## config.mk

```make
export PLATFORM = asap7
export DESIGN_NAME = seq_divider
export DESIGN_NICKNAME = d
export VERILOG_FILES = /design/src/rtl/seq_divider_pkg.sv /design/src/rtl/seq_divider_div_step.sv /design/src/rtl/seq_divider.sv
export SDC_FILE = /design/constraint.sdc
export NUM_CORES = 1
export LEC_CHECK = 0
export BUFFER_PORTS_ARGS = -buffer_cell BUFx2_ASAP7_75t_R
export CAP_MARGIN = 5
export CORE_ASPECT_RATIO = 1.75
export CORE_MARGIN = 2
export CORE_UTILIZATION = 45
export CORNER = TC
export DETAILED_ROUTE_END_ITERATION = 8
export PLACE_DENSITY_LB_ADDON = 0.08
export SETUP_SLACK_MARGIN = 50.0
export SKIP_CTS_REPAIR_TIMING = 1
export SYNTH_ARGS = -nofsm -noshare
export SYNTH_HDL_FRONTEND = slang
export SYNTH_SLANG_ARGS = --single-unit
```

## constraint.sdc

```tcl
# times in ps, capacitances in fF
create_clock -name clk -period 975 [get_ports clk]
set_input_delay 195 -clock clk [delete_from_list [all_inputs] [get_ports clk]]
set_output_delay 195 -clock clk [all_outputs]
set_load 1 [all_outputs]
```

## src/rtl/seq_divider_pkg.sv

```systemverilog
// Shared definitions for the sequential restoring divider: FSM state encoding,
// operation opcodes and the default operand width.
package seq_divider_pkg;

  localparam int DEFAULT_WIDTH = 32;

  // Opcodes recorded at start so later stages know which flavour of divide runs.
  localparam logic [5:0] DIVU = 6'b011011;
  localparam logic [5:0] DIV  = 6'b011010;

  typedef enum logic [1:0] {
    IDLE = 2'b00,
    RUN  = 2'b01,
    FIX  = 2'b10,
    DONE = 2'b11
  } state_t;

endpackage

```

## src/rtl/seq_divider_div_step.sv

```systemverilog
// One combinational restoring-division iteration: shift {rem, quo} left by one,
// trial-subtract the divisor and keep the difference when it does not go negative.
module div_step
  import seq_divider_pkg::*;
#(
  parameter int WIDTH = DEFAULT_WIDTH
) (
  input  logic [WIDTH-1:0] i_rem,
  input  logic [WIDTH-1:0] i_quo,
  input  logic [WIDTH-1:0] i_divisor,
  output logic [WIDTH-1:0] o_rem,
  output logic [WIDTH-1:0] o_quo
);

  // One extra bit holds the bit shifted out of rem; with a non-zero divisor the
  // partial remainder stays below the divisor, so bit WIDTH of the difference is
  // a reliable sign bit.
  logic [WIDTH:0] w_shifted;
  logic [WIDTH:0] w_diff;
  logic           w_fits;

  assign w_shifted = {i_rem, i_quo[WIDTH-1]};
  assign w_diff    = w_shifted - {1'b0, i_divisor};
  assign w_fits    = ~w_diff[WIDTH];

  assign o_rem = w_fits ? w_diff[WIDTH-1:0] : w_shifted[WIDTH-1:0];
  assign o_quo = {i_quo[WIDTH-2:0], w_fits};

endmodule

```

## src/rtl/seq_divider.sv

```systemverilog
// Multi-cycle signed/unsigned divider. Operands are converted to magnitudes at
// start, divided by WIDTH restoring steps, sign-corrected, then published as
// {remainder, quotient} together with a one-cycle done pulse.
module seq_divider
  import seq_divider_pkg::*;
#(
  parameter int WIDTH = DEFAULT_WIDTH
) (
  input  logic               clk,
  input  logic               reset,
  input  logic               start,
  input  logic               is_signed,
  input  logic [WIDTH-1:0]   dataA,
  input  logic [WIDTH-1:0]   dataB,
  output logic               busy,
  output logic               done,
  output logic               div_by_zero,
  output logic [2*WIDTH-1:0] dataOut
);

  localparam int              CW       = $clog2(WIDTH) + 1;
  localparam logic [CW-1:0]   CNT_ZERO = CW'(0);
  localparam logic [CW-1:0]   CNT_ONE  = CW'(1);
  localparam logic [CW-1:0]   CNT_LAST = CW'(WIDTH - 1);
  localparam logic [WIDTH-1:0] ONE_W   = WIDTH'(1);
  localparam logic [WIDTH-1:0] ZERO_W  = {WIDTH{1'b0}};
  localparam logic [WIDTH-1:0] ONES_W  = {WIDTH{1'b1}};

  // Two's-complement negation within the operand width.
  function automatic logic [WIDTH-1:0] neg(input logic [WIDTH-1:0] v);
    return ~v + ONE_W;
  endfunction

  state_t             r_state;
  state_t             w_next_state;
  logic [CW-1:0]      r_cnt;
  logic [5:0]         r_op;
  logic               r_neg_q;
  logic               r_neg_r;
  logic               r_zero;
  logic [WIDTH-1:0]   r_dividend;
  logic [WIDTH-1:0]   r_divisor;
  logic [WIDTH-1:0]   r_rem;
  logic [WIDTH-1:0]   r_quo;
  logic [WIDTH-1:0]   r_res_q;
  logic [WIDTH-1:0]   r_res_r;
  logic               r_busy;
  logic               r_done;
  logic               r_dbz;
  logic [2*WIDTH-1:0] r_data_out;

  logic [WIDTH-1:0]   w_a_mag;
  logic [WIDTH-1:0]   w_b_mag;
  logic [WIDTH-1:0]   w_step_rem;
  logic [WIDTH-1:0]   w_step_quo;
  logic               w_mode_signed;

  // Magnitudes only differ from the raw operands for negative signed inputs;
  // the most negative value maps to itself, which is its correct unsigned magnitude.
  assign w_a_mag = (is_signed && dataA[WIDTH-1]) ? neg(dataA) : dataA;
  assign w_b_mag = (is_signed && dataB[WIDTH-1]) ? neg(dataB) : dataB;
  assign w_mode_signed = (r_op == DIV);

  div_step #(
    .WIDTH(WIDTH)
  ) u_div_step (
    .i_rem    (r_rem),
    .i_quo    (r_quo),
    .i_divisor(r_divisor),
    .o_rem    (w_step_rem),
    .o_quo    (w_step_quo)
  );

  // State register.
  always_ff @(posedge clk) begin
    if (reset) begin
      r_state <= IDLE;
    end else begin
      r_state <= w_next_state;
    end
  end

  // Next-state logic: RUN lasts WIDTH cycles, FIX and DONE one cycle each.
  always_comb begin
    w_next_state = r_state;
    case (r_state)
      IDLE: begin
        if (start) begin
          w_next_state = RUN;
        end else begin
          w_next_state = IDLE;
        end
      end
      RUN: begin
        if (r_cnt == CNT_LAST) begin
          w_next_state = FIX;
        end else begin
          w_next_state = RUN;
        end
      end
      FIX:     w_next_state = DONE;
      DONE:    w_next_state = IDLE;
      default: w_next_state = IDLE;
    endcase
  end

  // Datapath: latch operands on start, iterate in RUN, sign-correct in FIX.
  always_ff @(posedge clk) begin
    if (reset) begin
      r_cnt      <= CNT_ZERO;
      r_op       <= DIVU;
      r_neg_q    <= 1'b0;
      r_neg_r    <= 1'b0;
      r_zero     <= 1'b0;
      r_dividend <= ZERO_W;
      r_divisor  <= ZERO_W;
      r_rem      <= ZERO_W;
      r_quo      <= ZERO_W;
      r_res_q    <= ZERO_W;
      r_res_r    <= ZERO_W;
    end else begin
      case (r_state)
        IDLE: begin
          if (start) begin
            r_cnt      <= CNT_ZERO;
            r_op       <= is_signed ? DIV : DIVU;
            r_neg_q    <= dataA[WIDTH-1] ^ dataB[WIDTH-1];
            r_neg_r    <= dataA[WIDTH-1];
            r_zero     <= (dataB == ZERO_W);
            r_dividend <= dataA;
            r_divisor  <= w_b_mag;
            r_rem      <= ZERO_W;
            r_quo      <= w_a_mag;
          end
        end
        RUN: begin
          r_rem <= w_step_rem;
          r_quo <= w_step_quo;
          r_cnt <= r_cnt + CNT_ONE;
        end
        FIX: begin
          if (r_zero) begin
            // A zero divisor returns all-ones and the untouched dividend.
            r_res_q <= ONES_W;
            r_res_r <= r_dividend;
          end else begin
            r_res_q <= (w_mode_signed && r_neg_q) ? neg(r_quo) : r_quo;
            r_res_r <= (w_mode_signed && r_neg_r) ? neg(r_rem) : r_rem;
          end
        end
        default: begin
          r_cnt <= r_cnt;
        end
      endcase
    end
  end

  // Registered status and result; dataOut only changes when a result is published.
  always_ff @(posedge clk) begin
    if (reset) begin
      r_busy     <= 1'b0;
      r_done     <= 1'b0;
      r_dbz      <= 1'b0;
      r_data_out <= {(2*WIDTH){1'b0}};
    end else begin
      r_done <= 1'b0;
      r_dbz  <= 1'b0;
      case (r_state)
        IDLE: begin
          if (start) begin
            r_busy <= 1'b1;
          end else begin
            r_busy <= r_busy;
          end
        end
        DONE: begin
          r_busy     <= 1'b0;
          r_done     <= 1'b1;
          r_dbz      <= r_zero;
          r_data_out <= {r_res_r, r_res_q};
        end
        default: begin
          r_busy <= r_busy;
        end
      endcase
    end
  end

  assign busy        = r_busy;
  assign done        = r_done;
  assign div_by_zero = r_dbz;
  assign dataOut     = r_data_out;

endmodule

```

==> flow_metrics.py <==
metrics = {
    "cells_and_area": {
        "regArea_um2": 78.7,
        "fin_nets": 1830,
        "area_delta_synth_final_pct": 6.61,
        "layout-drive-gt1-share_pct": 39.0,
        "stdcell_area_um2": 246,
        "final_util_pct": 48.6,
        "multi_input_area_um2": 135,
        "nFillCells": 2604,
        "antenna_cells": 0,
    },
    "yosys": {
        "ys.flop_type": "DFFHQNx1",
        "synth_cell_types": 38,
        "ys_warn_count": 1,
        "synth_seq_cells": 270,
        "synth_area_leaders": "DFFHQNx1, XNOR2x2, OA211x2",
        "synth_top_area_cell": "DFFHQNx1",
        "syn_inst": 1717,
        "synth.most_common_cell": "DFFHQNx1",
        "seq_area_frac_synth_pct": 34.2,
        "syn_area_per_cell_um2": 0.134,
        "synth.top_cell.area_share_pct": 34.2,
        "synth_nets": 1786,
        "async_flop_share_pct": 0,
        "synth_area_um2": 230,
        "synthTopCellsByCount": "DFFHQNx1, INVx1, XNOR2x2",
    },
    "floorplanning": {
        "core-area_um2": 505,
        "die-area_um2": 716,
        "start_util_pct": 45.6,
        "die_w_um": 21.1,
        "die_h_um": 33.9,
        "io_pins": 135,
        "rows": 110,
    },
    "clock_network": {
        "clk_pin_slew_ps": 26,
        "clk_path_buf_depth": 3,
        "clock-sinks": 270,
        "root_buffer": "BUFx8",
        "cts_tree": "built",
        "clock_latency_ps": 88,
        "htreeDepth": 1,
        "numCtsBuffers": 15,
    },
    "pwr": {
        "p_total_uw": 755,
        "combPwrFrac_pct": 18.8,
        "pwr_density_cell_nw_per_um2": 3070,
        "p_int_uw": 550,
        "p_switching_uw": 205,
        "swShare_pct": 27.1,
        "power.leakage_nw": 224,
        "peakVddDrop_uv": 1790,
        "seq_power_share_pct": 47.4,
        "clkPwrFrac_pct": 33.8,
    },
    "sta": {
        "setup-violations-final": 0,
        "tns_ps": 0,
        "drv_slew": 0,
        "hold_violations": 0,
        "fin_crit_sh_pct": 58.2,
        "grt_setup_unrepaired": "false",
        "fin_skew_ps": 9.79,
        "tightest_slew_ps": 249,
        "fmax_mhz": 1760,
        "relSlewSlack_pct": 22.1,
        "whs_ps": 44.2,
        "finalCriticalPeriod_ps": 567,
    },
    "critical_path": {
        "ff2ff_path_depth": 12,
        "r2r-start": "r_rem[0]",
        "crit_path_max_incr_delay_ps": 71,
        "reg2reg_slack_ps": 408,
        "r2r-end": "r_rem[4]",
        "endpoint": "r_rem[4]",
        "cp_num_buf_inv": 3,
        "startpoint": "r_rem[0]",
        "crit_arrival_ps": 650,
        "end_kind": "flip-flop",
        "path_class": "reg -> reg",
        "crit_family": "compound AO/OA/AOI/OAI gates",
        "crit_required_ps": 1058,
        "slowest_stage": "DFFHQNx1",
        "path_cells": "INVx1 -> FAx1 -> INVx1 -> MAJx2 -> MAJx2 -> AO22x1 -> AO21x1 -> AO21x1 -> XNOR2x2 -> BUFx3 -> OR3x1 -> AO32x1",
        "startpoint_type": "flip-flop",
        "worst-path-stages": 12,
        "crit_fanout": 51,
    },
    "job": {
        "maxCapViolCount": 0,
    },
    "global_routing": {
        "grt_overflow": 0,
        "grt_pass1_vias": 14427,
        "grt_max_degree": 93,
        "grt_pass1_wl_mm": 8.16,
        "grt_util_all_layers_pct": 8.84,
    },
    "run_status": {
        "outcome": "complete, no violations",
    },
    "route": {
        "routedWlPerCell_um": 2.74,
        "dr_wl_m3_mm": 3.05,
        "drtIter0Drc": 454,
        "route.detailed.drc": 0,
        "wl_m4_um": 299,
        "vias": 15601,
        "drtAntennaViolNets": 0,
        "wl_mm": 5.45,
        "vias_per_cell": 7.84,
        "dr.pass1.iters": 4,
        "m2_length_mm": 1.93,
    },
    "placement": {
        "dpl-instance-area_um2": 239,
        "dp_hpwl_mm": 4.20,
        "portBuffers": 134,
        "place.gp.congestion": 0.577,
    },
    "hold_path": {
        "hold_path_class": "reg -> reg",
    },
}
power by group through the flow:
stage	Sequential, mW	Clock [mW]	Combinational (mW)
global placement	0.370	0	0.141
finish	0.358	0.255	0.142
global route	0.358	0.267	0.148
floorplan	0.366	0	0.126
CTS	0.359	0.257	0.142
detailed placement	0.370	0	0.142
per-layer routing:
| layer | vias up | track usage, % | part of all wire [%] |
|---|---|---|---|
| M5 | 0 | 2.11 | 3.2 |
| M7 | - | 0 | 0 |
| M2 | 8754 | 17.4 | 35 |
| M3 | 603 | 21.2 | 56 |
| M1 | 6167 | - | - |
| M6 | 0 | 0 | 0 |
| M4 | 77 | 1.37 | 5.5 |
layout by cell type (no fill, tap or decap), types with 40 or more instances in the layout:
master      n
NAND2x1    76
XNOR2x2   161
OR3x1      63
OA21x2     43
AND2x2     82
BUFx2     135
AND3x1     56
AO221x1    41
OAI21x1    40
AO21x1    104
NOR2x1     63
DFFHQNx1  270
OA211x2    94
OAI22x1    67
INVx1     169
OR2x2      58
metrics by stage:
| step | std cells | setup WS (ps) |
|---|---|---|
| after detailed placement | 1964 | 363 |
| after floorplan | 1717 | 414 |
| after global routing | 1990 | 398 |
| after CTS | 1990 | 419 |
| final | 1990 | 408 |
| after global placement | 1964 | 364 |
cells by family after synthesis:
family,share of synthesized area (%)
adder cells (fa/ha/maj),0.772
AND/OR/NAND/NOR,16.5
flip-flops,34.2
buffers and inverters,7.12
AO/OA/AOI/OAI,28.9
XOR/XNOR,12.5
layout make-up:
class                           count  share of cell area (%)
Clock inverter                      5                   0.309
Clock buffer                       21                    2.42
Inverter                          170                    3.03
Multi-Input combinational cell   1156                    55.1
Tap cell                          220                    2.61
Sequential cell                   270                    32.0
Timing Repair Buffer              148                    4.50
worst min-delay path by stage:
| stage | start | endpoint | slack (ps) | depth (start not counted) |
|---|---|---|---|---|
| 6_report | r_res_r[26] | dataOut[58] | 44 | 1 |
| 3_3_place_gp | r_res_q[15] | dataOut[15] | 52 | 1 |
| 3_5_place_dp | r_res_r[25] | dataOut[57] | 52 | 1 |
| 4_1_cts | r_res_q[19] | dataOut[19] | 47 | 1 |
| 2_1_floorplan | r_res_q[1] | dataOut[1] | 51 | 1 |
| 5_1_grt | r_res_q[19] | dataOut[19] | 47 | 1 |
sequential cells by signal (all words and copies together) (netlist names), 2 cells and up:
name	count
r_divisor	32
r_rem	32
r_dividend	31
r_quo	32
dataOut	64
r_res_r	32
r_state	2
r_res_q	32
r_cnt	6
No activity file was read; power rests on OpenSTA's default activity.
